===== config.mk =====
export PLATFORM = ihp-sg13g2
export DESIGN_NAME = mem_arbiter
export DESIGN_NICKNAME = d
export VERILOG_FILES = /design/src/rtl/mem_arbiter_pkg.sv /design/src/rtl/wb_fifo.sv /design/src/rtl/mem_arbiter.sv
export SDC_FILE = /design/constraint.sdc
export NUM_CORES = 1
export LEC_CHECK = 0
export ABC_CLOCK_PERIOD_IN_PS = 1300
export BUFFER_PORTS_ARGS = -buffer_cell sg13g2_buf_2
export CAP_MARGIN = 25
export CORE_MARGIN = 20
export CORE_UTILIZATION = 45
export CTS_CLUSTER_SIZE = 4
export DETAILED_ROUTE_END_ITERATION = 6
export HOLD_SLACK_MARGIN = 0.15
export PLACE_DENSITY = 0.79
export SKIP_CTS_REPAIR_TIMING = 1
export SLEW_MARGIN = 20
export SYNTH_ARGS = -nofsm -noshare
export SYNTH_HDL_FRONTEND = slang
export SYNTH_SLANG_ARGS = --single-unit

===== constraint.sdc =====
create_clock -name clk -period 1.3 [get_ports clk]
set_input_delay 0.195 -clock clk [delete_from_list [all_inputs] [get_ports clk]]
set_output_delay 0.195 -clock clk [all_outputs]
set_load 0.05 [all_outputs]

===== src/rtl/mem_arbiter_pkg.sv =====
// Shared constants for the memory-port arbiter.
//   arb_state_e : arbiter FSM states (IDLE, WB_DRAIN, CPU_RD, DMA_XFER)
//   wb_entry_w  : width of one write-buffer entry ({address, data})
package mem_arbiter_pkg;

    typedef enum logic [1:0] {
        IDLE     = 2'd0,
        WB_DRAIN = 2'd1,
        CPU_RD   = 2'd2,
        DMA_XFER = 2'd3
    } arb_state_e;

    localparam int unsigned DEF_ADDR_W = 32;
    localparam int unsigned DEF_DATA_W = 16;

    function automatic int unsigned wb_entry_w(input int unsigned addr_w, input int unsigned data_w);
        return addr_w + data_w;
    endfunction

    localparam int unsigned WB_ENTRY_W = wb_entry_w(DEF_ADDR_W, DEF_DATA_W);

endpackage


===== src/rtl/wb_fifo.sv =====
// Synchronous FIFO used as the posted CPU write buffer.
//   clk, rst_n : clock, asynchronous active-low reset (empties the FIFO)
//   push_i     : enqueue din_i (ignored when full unless a pop happens in the same cycle)
//   pop_i      : dequeue head (ignored when empty)
//   din_i      : entry to enqueue
//   head_o     : oldest entry
//   full_o     : DEPTH entries stored
//   empty_o    : no entries stored
module wb_fifo #(
    parameter int unsigned DEPTH = 4,
    parameter int unsigned W     = 48
) (
    input  logic         clk,
    input  logic         rst_n,
    input  logic         push_i,
    input  logic         pop_i,
    input  logic [W-1:0] din_i,
    output logic [W-1:0] head_o,
    output logic         full_o,
    output logic         empty_o
);

    localparam int unsigned AW = (DEPTH > 1) ? $clog2(DEPTH) : 1;

    logic [W-1:0]  mem_q [DEPTH];
    logic [AW-1:0] wr_ptr_q, rd_ptr_q;
    logic [AW:0]   count_q;
    logic          do_push, do_pop;

    assign full_o  = (count_q == (AW+1)'(DEPTH));
    assign empty_o = (count_q == '0);
    assign head_o  = mem_q[rd_ptr_q];

    // A pop frees a slot in the same cycle, so a push into a full FIFO is accepted then.
    assign do_pop  = pop_i && !empty_o;
    assign do_push = push_i && (!full_o || do_pop);

    always_ff @(posedge clk) begin
        if (do_push) begin
            mem_q[wr_ptr_q] <= din_i;
        end
    end

    always_ff @(posedge clk or negedge rst_n) begin
        if (!rst_n) begin
            wr_ptr_q <= '0;
            rd_ptr_q <= '0;
            count_q  <= '0;
        end else begin
            if (do_push) wr_ptr_q <= wr_ptr_q + 1'b1;
            if (do_pop)  rd_ptr_q <= rd_ptr_q + 1'b1;
            case ({do_push, do_pop})
                2'b10:   count_q <= count_q + 1'b1;
                2'b01:   count_q <= count_q - 1'b1;
                default: count_q <= count_q;
            endcase
        end
    end

endmodule


===== src/rtl/mem_arbiter.sv =====
// Arbitrates one memory port between rcpu (posted writes, stalling reads) and a DMA requester.
//   clk, rst          : clock, asynchronous active-low reset
//   cpuAddr/cpuWData  : CPU address / write data
//   cpuRE/cpuWE       : CPU read request (level) / write strobe (one write per high cycle)
//   cpuRData/cpuReady : CPU read data (memRData passthrough) / low stalls the CPU read
//   dmaReq/dmaWE      : DMA request (held until dmaAck) / 1=write
//   dmaAddr/dmaWData  : DMA address / write data
//   dmaRData/dmaAck   : DMA read data (valid with dmaAck) / one-cycle completion
//   memAddr/memWData  : slave address / write data (registered)
//   memRE/memWE       : slave strobes, held until memAck
//   memRData/memAck   : slave read data / one-cycle completion
//   wbOverflow        : sticky flag, a CPU write was dropped on a full buffer
module mem_arbiter
    import mem_arbiter_pkg::*;
#(
    parameter int unsigned N        = 32,
    parameter int unsigned M        = 16,
    parameter int unsigned WB_DEPTH = 4,
    parameter int unsigned MAX_WAIT = 8
) (
    input  logic         clk,
    input  logic         rst,
    input  logic [N-1:0] cpuAddr,
    input  logic [M-1:0] cpuWData,
    input  logic         cpuRE,
    input  logic         cpuWE,
    output logic [M-1:0] cpuRData,
    output logic         cpuReady,
    input  logic         dmaReq,
    input  logic         dmaWE,
    input  logic [N-1:0] dmaAddr,
    input  logic [M-1:0] dmaWData,
    output logic [M-1:0] dmaRData,
    output logic         dmaAck,
    output logic [N-1:0] memAddr,
    output logic [M-1:0] memWData,
    output logic         memRE,
    output logic         memWE,
    input  logic [M-1:0] memRData,
    input  logic         memAck,
    output logic         wbOverflow
);

    localparam int unsigned   EW         = wb_entry_w(N, M);
    localparam int unsigned   CW         = $clog2(MAX_WAIT + 1);
    localparam logic [CW-1:0] WAIT_LIMIT = CW'(MAX_WAIT);

    arb_state_e    state_q, state_d;
    logic [N-1:0]  addr_q, addr_d;
    logic [M-1:0]  wdata_q, wdata_d;
    logic          re_q, re_d, we_q, we_d;
    logic [CW-1:0] wait_q, wait_d;
    logic          ovf_q, ovf_d;

    logic          wb_full, wb_empty, wb_pop;
    logic [EW-1:0] wb_head, wb_din;
    logic          dma_ack;

    assign wb_din = {cpuAddr, cpuWData};
    assign wb_pop = (state_q == WB_DRAIN) && memAck;

    wb_fifo #(
        .DEPTH(WB_DEPTH),
        .W    (EW)
    ) u_wb_fifo (
        .clk    (clk),
        .rst_n  (rst),
        .push_i (cpuWE),
        .pop_i  (wb_pop),
        .din_i  (wb_din),
        .head_o (wb_head),
        .full_o (wb_full),
        .empty_o(wb_empty)
    );

    assign dma_ack    = (state_q == DMA_XFER) && memAck;
    assign dmaAck     = dma_ack;
    assign dmaRData   = dma_ack ? memRData : '0;
    assign cpuRData   = memRData;
    assign cpuReady   = !cpuRE || ((state_q == CPU_RD) && memAck);
    assign memAddr    = addr_q;
    assign memWData   = wdata_q;
    assign memRE      = re_q;
    assign memWE      = we_q;
    assign wbOverflow = ovf_q;

    // Arbitration picks the next state first; the master registers are then
    // loaded from the winner so they stay constant for the whole transaction.
    always_comb begin
        state_d = state_q;
        addr_d  = addr_q;
        wdata_d = wdata_q;
        re_d    = re_q;
        we_d    = we_q;

        case (state_q)
            IDLE: begin
                if (dmaReq && (wait_q >= WAIT_LIMIT)) state_d = DMA_XFER;
                else if (!wb_empty)                   state_d = WB_DRAIN;
                else if (cpuRE)                       state_d = CPU_RD;
                else if (dmaReq)                      state_d = DMA_XFER;
            end
            WB_DRAIN, CPU_RD, DMA_XFER: begin
                if (memAck) begin
                    state_d = IDLE;
                    re_d    = 1'b0;
                    we_d    = 1'b0;
                end
            end
            default: state_d = IDLE;
        endcase

        if (state_q == IDLE) begin
            case (state_d)
                WB_DRAIN: begin
                    addr_d  = wb_head[EW-1 -: N];
                    wdata_d = wb_head[M-1:0];
                    we_d    = 1'b1;
                end
                CPU_RD: begin
                    addr_d = cpuAddr;
                    re_d   = 1'b1;
                end
                DMA_XFER: begin
                    addr_d  = dmaAddr;
                    wdata_d = dmaWData;
                    we_d    = dmaWE;
                    re_d    = !dmaWE;
                end
                default: ;
            endcase
        end
    end

    always_comb begin
        wait_d = wait_q;
        if (dma_ack) begin
            wait_d = '0;
        end else if (dmaReq && (state_q != DMA_XFER) && (wait_q < WAIT_LIMIT)) begin
            wait_d = wait_q + 1'b1;
        end
    end

    assign ovf_d = ovf_q || (cpuWE && wb_full && !wb_pop);

    always_ff @(posedge clk or negedge rst) begin
        if (!rst) begin
            state_q <= IDLE;
            addr_q  <= '0;
            wdata_q <= '0;
            re_q    <= 1'b0;
            we_q    <= 1'b0;
            wait_q  <= '0;
            ovf_q   <= 1'b0;
        end else begin
            state_q <= state_d;
            addr_q  <= addr_d;
            wdata_q <= wdata_d;
            re_q    <= re_d;
            we_q    <= we_d;
            wait_q  <= wait_d;
            ovf_q   <= ovf_d;
        end
    end

    // DMA must keep its request up until the transfer completes.
    dma_req_held_a: assert property (@(posedge clk) disable iff (!rst)
        (state_q == DMA_XFER) |-> dmaReq);

endmodule

==> results of run 1 <==
per-layer routing:
| metal | global-route usage, % | vias to the layer above | wire [um] |
|---|---|---|---|
| Metal1 | - | 4622 | - |
| Metal2 | 21.1 | 4060 | 26300 |
| Metal3 | 14.2 | 134 | 20500 |
| Metal4 | 0 | 0 | 748 |
| Metal5 | 0 | - | 0 |
sequential cells by signal, summed over array words and instances (netlist names), 2 cells and up:
| register | flops |
|---|---|
| memAddr | 32 |
| u_wb_fifo.rd_ptr_q | 2 |
| state_q | 2 |
| u_wb_fifo.mem_q | 192 |
| wait_q | 4 |
| u_wb_fifo.count_q | 3 |
| memWData | 16 |
| u_wb_fifo.wr_ptr_q | 2 |
cell families (layout without fill, tap and decap cells):
logic type | count (synthesis) | in the layout | synth area share [%]
compound gates | 144 | 144 | 6.37
xor+xnor | 9 | 9 | 0.603
buf+inv | 155 | 609 | 5.83
flops | 256 | 256 | 57.9
mux | 240 | 240 | 24.5
other cells | 1 | 192 | 0.0335
simple gates | 125 | 125 | 4.80
metrics by stage:
stage	util, %	setup slack [ns]
6_report	67.6	-0.117
5_1_grt	67.6	-0.201
4_1_cts	62.3	-0.336
3_5_place_dp	54.6	-0.0545
3_3_place_gp	54.6	-0.0183
2_1_floorplan	-	0.00827
cell usage in the layout (no fill, tap or decap), drive strengths merged, types with 4 or more instances in the layout:
cell / n
dlygate4sd3: 100
xnor2: 7
a22oi: 32
and2: 19
nand3: 4
inv: 70
nor3: 6
nand2b: 6
nor2: 10
dfrbpq: 256
nand3b: 5
nand2: 70
o21ai: 103
mux2: 192
buf: 439
tiehi: 192
a21oi: 5
mux4: 48
worst max-delay path: stages (launching register included):
cell and delay [ns]:
sg13g2_dfrbpq_2 0.20, sg13g2_buf_8 0.08, sg13g2_and2_2 0.10, sg13g2_and2_2 0.15
sg13g2_buf_8 0.10, sg13g2_and2_1 0.11, sg13g2_buf_8 0.10
final cells by class:
cell class	count	area share (%)
Sequential cell	256	39.4
Multi-Input combinational cell	518	24.8
Timing Repair Buffer	458	18.8
Clock buffer	81	11.5
Tie cell	192	4.37
Inverter	70	1.20
path summary, 6_finish.rpt:
check	from	end	slack, ns	cells past startpoint
setup / recovery	state_q[1]	dmaRData[4]	-0.12	6
hold / removal	cpuRE	memRE	0.19	5
setup reg to reg	state_q[0]	memAddr[29]	0	8
hold reg to reg	u_wb_fifo.mem_q[2][35]	u_wb_fifo.mem_q[2][35]	0.28	2
max in group asynchronous	rst	memAddr[5]	0.39	4
min in group asynchronous	rst	memWData[15]	0.40	2
power groups by stage:
stage          combinational, mW  clock [mW]  sequential (mW)
2_1_floorplan               7.47           0             18.2
3_3_place_gp                11.5           0             17.4
4_1_cts                     11.9        12.2             17.5
5_1_grt                     13.6        12.6             17.8
6_report                    12.8        12.1             17.5
3_5_place_dp                11.8           0             17.6
==> run summary, run 1 <==
The logs give 0 for the leftover overflow at the end of global routing and 706 MHz for the timing-limited maximum frequency. Number of vias per cell after detailed routing: 5.60. The power density relative to cell area was 1330 nW/um^2; the post-synthesis sequential element count was 256.

After detailed routing, the number of remaining DRC violations is 0. The diode insertion count for antenna repair came out at 0. Compared with the post-synthesis result, the final layout area differs by 47.1%. CTS placed an instance of sg13g2_buf_8 at the clock tree root.

The detailed router finished its first iteration with 339 violations. STA puts the critical path data arrival time at 1.22 ns. By instance count, the leading cell after synthesis is sg13g2_dfrbpq_1. At the end of the flow, the number of nets in the layout was 1,696.

The checks that failed: fanout limit, setup timing. Detailed placement finished with a half-perimeter wire length of 33.7 mm. The min-delay analysis places its worst path in the category in2reg. Fraction of final layout cells sized beyond drive strength 1: 25.3%.

For the number of levels in the clock H-tree, the log shows 4. The floorplan has 57 rows. Measured along the x axis, the die boundary spans 259 um. The routed wire length per instance came out at 30.2 um.

The first detailed-routing pass took 4 iterations. The commonest cells after synthesis are sg13g2_dfrbpq_1, sg13g2_mux2_1, sg13g2_o21ai_1, sg13g2_inv_1, sg13g2_nand2_1. Along the worst path, the maximum fanout reaches 8.

The flow ran to the end, but the final reports show violations. Net switching is 24.3% of the power. The sequential area share after synthesis is 57.9%. For the total I/O pin count, the log shows 204. Across the run, the number of max-cap violations was 0. The portion of total power attributed to the clock network is 28.6%.

Final weighted congestion of routability-driven global placement: 0.601. The most used flip-flop cell after synthesis is sg13g2_dfrbpq_1. The required time of the worst setup path was 1.11 ns. On the final layout, the worst clock skew is 0.00724 ns. For this block, the via count after detailed routing is 8,816. Measured against its own limit, the worst slew margin works out to 89.3%. The run gives 30.1% as the combinational power share. The via count of the first global-routing pass is 9,171.

For the pin with the worst max-slew slack, the measured transition is 0.269 ns. The floorplan step defined a die boundary enclosing 67,300 um^2. Summed over all instances, the cell type with the most area after synthesis is sg13g2_dfrbpq_1. The sum of internal, switching and leakage power was 42.4 mW.

Number of warnings printed during yosys synthesis: 1. The number of buffers added on ports was 203; the net switching component of the power was 10.3 mW. The worst setup path is of the reg2out kind. By area the synthesized netlist is led by sg13g2_dfrbpq_1, sg13g2_mux2_1, sg13g2_mux4_1, sg13g2_o21ai_1, sg13g2_nand2_1.

The total global-route track usage came out at 8.65%. In this run the mean area of a mapped cell was 23.3 um^2. The share of synthesized area in the top cell type comes to 57.9%. For the final worst-path setup slack, the log shows -0.117 ns.

The worst setup path is captured at an output pin. The period utilization works out to 109%. For this run, the number of standard cells in the final layout without fillers is 1,575. The placeable core region is 47,200 um^2. Counting distinct cell types in the post-synthesis netlist gives 30. The startpoint type of the worst setup path was a flip-flop. The tools report the number of placed cells counting well taps as 1,373.

TritonCTS built the clock tree. The count of final hold-check violations came out at 0. Number of max-fanout violations in the final report: 1. The die outline height was 259 um. The run gives 7910 um^2 as the area used by multi-input combinational logic.

The internal power is 32.1 mW, and the remaining antenna violation count is 0. The worst vdd rail ir drop was 30.5 mV; the clock latency on the worst-skew pair was 0.38 ns. The count of endpoints failing setup in the final report is 19, and the leakage power summed over all cells is 1310 nW. The wire length of the first global-routing pass was 68.2 mm.

The logs give 41.3% for the sequential power share and 0 for the number of antenna violations at the first check in global routing. Once layout is done, the placed cells without fillers occupy 31,900 um^2. Entering global routing, the biggest net connects 17 pins. The run gives 930 as the gate count of the mapped netlist. The number of filler instances in the final layout was 1,925; the starting utilization of the core area was 46.0%. Across the whole layout, storage elements account for 12,500 um^2. The shortest clock period the worst path allows after layout was 1.42 ns. Setup repair after global routing could not meet its margin everywhere. The tightest hold path in the finished design has a slack of 0.189 ns.

The clock buffer count from CTS is 81, and the CTS clock-pin slew for the worst setup and hold paths is 0.02 ns. In this run the cell area of the synthesized design comes to 21,700 um^2. The longest clock path from root to sink contains 3 buffers. The clock net in this run drives a total of 256 sinks. Across the placement rows, the number of tap cells is 0. Area of placed instances: 25,700 um^2.

Final number of max-transition violations: 0. The total wire length after detailed routing was 47.5 mm; the setup total negative slack was -1.70 ns.
No activity file was read; power rests on OpenSTA's default activity.
==> run 2, diff against run 1 <==
SETUP_SLACK_MARGIN = 0.5   (was unset)
==> run summary, run 2 (synthesis results as in run 1) <==
The logs give 256 (unchanged) for the clock sink count and 0 (unchanged) for the count of final hold-check violations. The checks that failed: fanout limit, setup timing. The cell repeated most along the worst path was sg13g2_and2_2.

The critical path goes through and2_2 -> and2_2 -> buf_8 -> and2_2 -> buf_8. TritonCTS built the clock tree. The tools report the number of levels in the clock H-tree as 4 (unchanged). The leakage power summed over all cells is 1200 nW (-8.7%). The tools report the total via count after detailed routing as 9,752 (+11%).

Startpoint type of the worst setup path: a flip-flop. The clock buffer count from CTS is 81 (unchanged). The timing-limited maximum frequency is 723 MHz (+2.5%). Final worst-path setup slack: -0.0822 ns (+0.0351 ns). The depth of the worst register-to-register path was 9 (+1). Leaving out fill and tap cells, the most frequent cell in the layout is sg13g2_dfrbpq_1. The via count of the first global-routing pass came out at 9,099 (-0.79%).

The required time of the worst setup path is 1.11 ns (about the same), and the die outline height is 259 um (unchanged). Shortest clock period the worst path allows after layout: 1.38 ns (-0.0351 ns). The run gives 67,300 um^2 (unchanged) as the overall die area. For the diode insertion count for antenna repair, the log shows 0 (unchanged). The fraction of final layout cells sized beyond drive strength 1 was 34.2% (+8.8 points); the remaining antenna violation count was 0 (unchanged).

The number of flip-flops under the largest register name came out at 192 (unchanged). The number of buffers between clock root and the deepest sink is 3 (unchanged). The tools report the number of max-fanout violations in the final report as 1 (unchanged). The maximum fanout along the worst path is 6 (-2), and the starting utilization of the core area is 46.0% (unchanged). The area of placed instances is 26,000 um^2 (+1.1%), and the CTS clock-pin slew for the worst setup and hold paths is 0.02 ns (about the same). The routed wire length per instance is 33.6 um (+11%).

The number of nets in the layout was 1,784 (+5.2%); the half-perimeter wire length after placement was 34.5 mm (+2.5%). The logs give 480 (+42%) for the initial detailed-routing violation count and 1.19 ns (-0.03 ns) for the endpoint arrival time on the critical path. The placeable core region is 47,200 um^2 (unchanged). The run gives 68.4 mm (+0.32%) as the wire length of the first global-routing pass.

The power density relative to cell area is 1320 nW/um^2 (-0.50%). The tools report the post-layout utilization of the core as 75.7% (+8.1 points). The area of all placed cells without fillers is 35,700 um^2 (+12%), and the total wire length after detailed routing is 55.9 mm (+18%).

The worst hold path depth is 4 (-1), and the worst stage delay on the critical path is 0.21 ns (about the same). The total global-route track usage is 8.79% (+0.14 points), and the period utilization is 106% (-2.7 points). The number of buffers added on ports is 203 (unchanged). The logs give 90.0% (+0.75 points) for the relative slew slack and 57 (unchanged) for the total number of placement rows. The leftover overflow at the end of global routing was 0 (unchanged). The tools report the reg2reg setup slack as -0.08 ns (-0.08 ns). For the number of max-capacitance violations reported, the log shows 0 (unchanged). The run finished, with violations left.

Count of endpoints failing setup in the final report: 130 (+111). The root buffer cell chosen for the clock tree is sg13g2_buf_8. In this run the critical register-to-register path is launched from state_q[1]. More flip-flops sit in one register than any other, and that register is u_wb_fifo.mem_q. The setup path with the least slack is of type reg2out.

The most critical setup path has its startpoint at state_q[1]. The worst hold path belongs to the class in2reg. The slowest stage of the critical path belongs to the cell sg13g2_dfrbpq_2.

STA classifies the critical path endpoint as an output pin. The worst vdd rail ir drop is 16.8 mV (-45%). Maximum clock skew at final layout: 0.0109 ns (+0.00369 ns). The logs give 0 (unchanged) for the tap cell instance count and 0 (unchanged) for the number of DRC violations after detailed routing. The top cell types in the final layout, fill and taps aside, are sg13g2_dfrbpq_1, sg13g2_mux2_1, sg13g2_tiehi. Setup repair after global routing could not meet its margin everywhere. The x dimension of the die came out at 259 um (unchanged). The slew at the pin closest to its max-slew limit is 0.250 ns (-0.0187 ns). The most critical setup path has its endpoint at dmaRData[5].

Compared with the post-synthesis result, the final layout area differs by 64.7%. The number of filler instances in the final layout came out at 1,572 (-18%). The final weighted congestion of routability-driven global placement was 0.601 (about the same). The setup total negative slack was -5.33 ns (-3.63 ns).

The tools report the number of iterations in the first detailed-routing pass as 4 (unchanged). For the number of antenna violations at the first check in global routing, the log shows 0 (unchanged). The tools report the total I/O pin count as 204 (unchanged).

The largest net degree at the start of global routing came out at 17 (unchanged). Clock latency on the worst-skew pair: 0.39 ns (about the same). The capture instance of the worst register-to-register path is u_wb_fifo.mem_q[0][17]. The number of vias per cell after detailed routing was 5.86 (+4.6%). For the final number of max-transition violations, the log shows 0 (unchanged).
run 2: per-layer routing:
metal / wire length (um) / global-route usage [%]
Metal5: 40 / 0
Metal4: 2000 / 0.0255
Metal3: 22200 / 14.3
Metal2: 31600 / 21.6
run 2: power breakdown:
| group | internal, mW | total [mW] | switching [mW] |
|---|---|---|---|
| Clock | 8.98 | 12.3 | 3.29 |
| Combinational | 10.3 | 17.0 | 6.69 |
| Sequential | 16.3 | 18.0 | 1.74 |
run 2: how the worst min path moves through the flow:
stage                                       from                endpoint
final                                     memAck               wait_q[0]
after detailed placement  u_wb_fifo.mem_q[2][20]  u_wb_fifo.mem_q[2][20]
after global routing                      memAck               wait_q[0]
after floorplan           u_wb_fifo.mem_q[2][25]  u_wb_fifo.mem_q[2][25]
after CTS                                  dmaWE                   memWE
after global placement    u_wb_fifo.mem_q[2][24]  u_wb_fifo.mem_q[2][24]
run 2: cell type report:
type / count / area (um^2) / share of cell area (%)
Timing Repair Buffer: 546 / 9460 / 26.5
Inverter: 70 / 390 / 1.09
Tie cell: 192 / 1390 / 3.90
Multi-Input combinational cell: 518 / 8140 / 22.8
Clock buffer: 83 / 3670 / 10.3
Sequential cell: 256 / 12600 / 35.4
run 2: metrics by stage:
step | setup slack (ns) | power [mW] | hold WS, ns | std cells
after floorplan | 0.0289 | 26.4 | 0.262 | 1121
after global placement | -0.00780 | 29.4 | 0.271 | 1369
after detailed placement | -0.0430 | 29.8 | 0.275 | 1369
after CTS | -0.196 | 42.1 | -0.0362 | 1452
after global routing | -0.177 | 48.8 | 0.187 | 1665
final | -0.0822 | 47.3 | 0.194 | 1665
run 2: worst max-delay path: cells and delay by family, from the launching register on:
kind                   cells  cell delay (ns)
buffers and inverters      2             0.20
flip-flops                 1             0.21
AND/OR/NAND/NOR            3             0.40
==> run 3, diff against run 2 <==
CORE_ASPECT_RATIO = 0.8   (was unset)
==> run summary, run 3 (synthesis results as in run 1) <==
Compared with the post-synthesis result, the final layout area differs by 64.1%. The run finished, with violations left. The number of buffers added on ports works out to 203 (unchanged). The tools report the leakage power summed over all cells as 1210 nW (+0.93%). The logs give 1.56 ns (+0.45 ns) for the required time of the worst setup path and 0 (unchanged) for the remaining antenna violation count.

Maximum clock skew at final layout: 0.00826 ns (-0.00267 ns). The number of max-fanout violations in the final report is 1 (unchanged), and the net switching component of the power is 12.1 mW (+3.4%). For the relative slew slack, the log shows 87.7% (-2.3 points). The final reports fail on fanout limit, setup timing. The area of placed instances came out at 26,100 um^2 (+0.18%).

Setup repair after global routing could not meet its margin everywhere. The run gives 1,554 (-1.1%) as the number of filler instances in the final layout. The min-delay analysis places its worst path in the category in2async. The portion of total power attributed to the clock network is 26.1% (+0.2 points), and the power density relative to cell area is 1330 nW/um^2 (+0.83%).

The area of all placed cells without fillers was 35,600 um^2 (-0.34%); the fraction of final layout cells sized beyond drive strength 1 was 34.1% (-0.10 points). For the internal power, the log shows 35.4 mW (-0.48%). STA classifies the critical path endpoint as a flip-flop. The endpoint arrival time on the critical path is 1.75 ns (+0.56 ns), and the combinational power share is 35.8% (-0.2 points).

Shortest clock period the worst path allows after layout: 1.49 ns (+0.111 ns). The logs give 45.9% (about the same) for the starting utilization of the core area and 0 (unchanged) for the diode insertion count for antenna repair. The count of endpoints failing setup in the final report came out at 212 (+63%).

The die outline height works out to 236 um (-8.9%). TritonCTS built the clock tree. The number of vias per cell after detailed routing works out to 6.00 (+2.5%).

Buffer cell driving the clock tree root: sg13g2_buf_8. The logs give 17 (unchanged) for the largest net degree at the start of global routing and 9,322 (+2.5%) for the via count of the first global-routing pass. The slew at the pin closest to its max-slew limit works out to 0.308 ns (+0.0581 ns). Sequential power share: 38.1% (about the same). The final worst-path setup slack is -0.193 ns (-0.111 ns), and the overall die area is 67,400 um^2 (+0.16%). The number of levels in the clock H-tree is 4 (unchanged). The worst setup path category is reg2reg.

The tap cell instance count is 0 (unchanged), and the total wire length after detailed routing is 59.4 mm (+6.3%). The number of antenna violations at the first check in global routing was 0 (unchanged); the switching share of power was 25.5% (+0.72 points). The timing-limited maximum frequency was 670 MHz (-7.4%).

The tools report the total via count after detailed routing as 10,000 (+2.8%). The library cell used most frequently in the layout, excluding fill and tap cells, is sg13g2_dfrbpq_1. The total I/O pin count is 204 (unchanged), and the count of final hold-check violations is 0 (unchanged). The final number of max-transition violations was 0 (unchanged). The number of buffers between clock root and the deepest sink is 3 (unchanged). Counting flops per register, the top entry is u_wb_fifo.mem_q. The number of iterations in the first detailed-routing pass is 5 (+1), and the total number of placement rows is 51 (-11%). The reg2reg setup slack was -0.19 ns (-0.11 ns); the x dimension of the die was 285 um (+10%). The number of flip-flops under the largest register name was 192 (unchanged); the routed wire length per instance was 35.6 um (+6.0%). The leftover overflow at the end of global routing was 0 (unchanged); the setup total negative slack was -21.72 ns (-16.39 ns). The tools report the total global-route track usage as 8.99% (+0.20 points). The half-perimeter wire length after placement was 34.8 mm (+0.78%). The maximum fanout along the worst path was 6 (unchanged); the initial detailed-routing violation count was 651 (+36%). The clock sink count came out at 256 (unchanged). The final weighted congestion of routability-driven global placement was 0.566 (-5.8%).

The placeable core region was 47,200 um^2 (about the same); the setup slack at placement was -0.0393 ns (+0.00366 ns). The post-layout utilization of the core was 75.4% (-0.31 points). STA classifies the critical path startpoint as a flip-flop. The tools report the number of max-capacitance violations reported as 0 (unchanged).

The worst vdd rail ir drop was 18.2 mV (+8.1%). The clock latency on the worst-skew pair was 0.39 ns (about the same); the period utilization was 115% (+8.5 points). Leaving out fill and tap cells, the most frequent cells in the layout are sg13g2_dfrbpq_1, sg13g2_mux2_1, sg13g2_tiehi. The logs give 81 (unchanged) for the clock buffer count from CTS and 0 (unchanged) for the number of DRC violations after detailed routing.

The wire length of the first global-routing pass was 69.7 mm (+1.9%); the number of nets in the layout was 1,785 (+0.056%). The CTS clock-pin slew for the worst setup and hold paths is 0.02 ns (about the same).
## run 3: routing by layer
| metal | global-route usage, % | up-vias | share of wire, % | wire (um) |
|---|---|---|---|---|
| Metal1 | - | 4814 | - | - |
| Metal2 | 22.0 | 4877 | 56 | 33400 |
| Metal3 | 14.7 | 328 | 40 | 23500 |
| Metal4 | 0.0845 | 9 | 4.1 | 2420 |
| Metal5 | 0 | - | 0.096 | 57 |
## run 3: final timing paths
check / endpoint / startpoint / depth (start not counted)
min in group clk: u_wb_fifo.wr_ptr_q[1] / cpuWE / 4
max reg2reg: u_wb_fifo.mem_q[0][43] / state_q[1] / 9
max: u_wb_fifo.mem_q[0][43] / state_q[1] / 9
min reg2reg: u_wb_fifo.mem_q[3][27] / u_wb_fifo.mem_q[3][27] / 2
min: memAddr[12] / rst / 2
max in group asynchronous: memWData[6] / rst / 3
## run 3: through the flow
step | total power, mW | hold WS [ns] | instances
2_1_floorplan | 26.4 | 0.262 | 1121
3_3_place_gp | 29.4 | 0.271 | 1365
3_5_place_dp | 29.8 | 0.277 | 1365
4_1_cts | 42.2 | -0.0353 | 1452
5_1_grt | 48.9 | 0.142 | 1670
6_report | 47.5 | 0.157 | 1670
## run 3: final cells by class
type,instances,area (um^2),area share [%]
Tie cell,192,1390,3.92
Inverter,70,394,1.11
Timing Repair Buffer,547,9280,26.1
Multi-Input combinational cell,518,8170,23.0
Clock buffer,87,3700,10.4
Sequential cell,256,12600,35.5
## run 3: worst max-delay path, cell delays in order, from the launching register on
cell and delay, ns:
sg13g2_dfrbpq_2 0.20, sg13g2_nand3b_1 0.16, sg13g2_nand3_1 0.17, sg13g2_buf_1 0.12, sg13g2_nand2_2 0.07, sg13g2_nor3_2 0.18
sg13g2_buf_8 0.15, sg13g2_buf_8 0.08, sg13g2_buf_16 0.07, sg13g2_mux2_1 0.16
## run 3: power groups by stage
stage	registers, mW	clock network [mW]	logic, mW
after detailed placement	17.6	0	12.2
final	18.1	12.4	17.0
after global placement	17.5	0	11.9
after global routing	18.3	12.8	17.8
after CTS	17.6	12.3	12.3
after floorplan	18.2	0	8.20
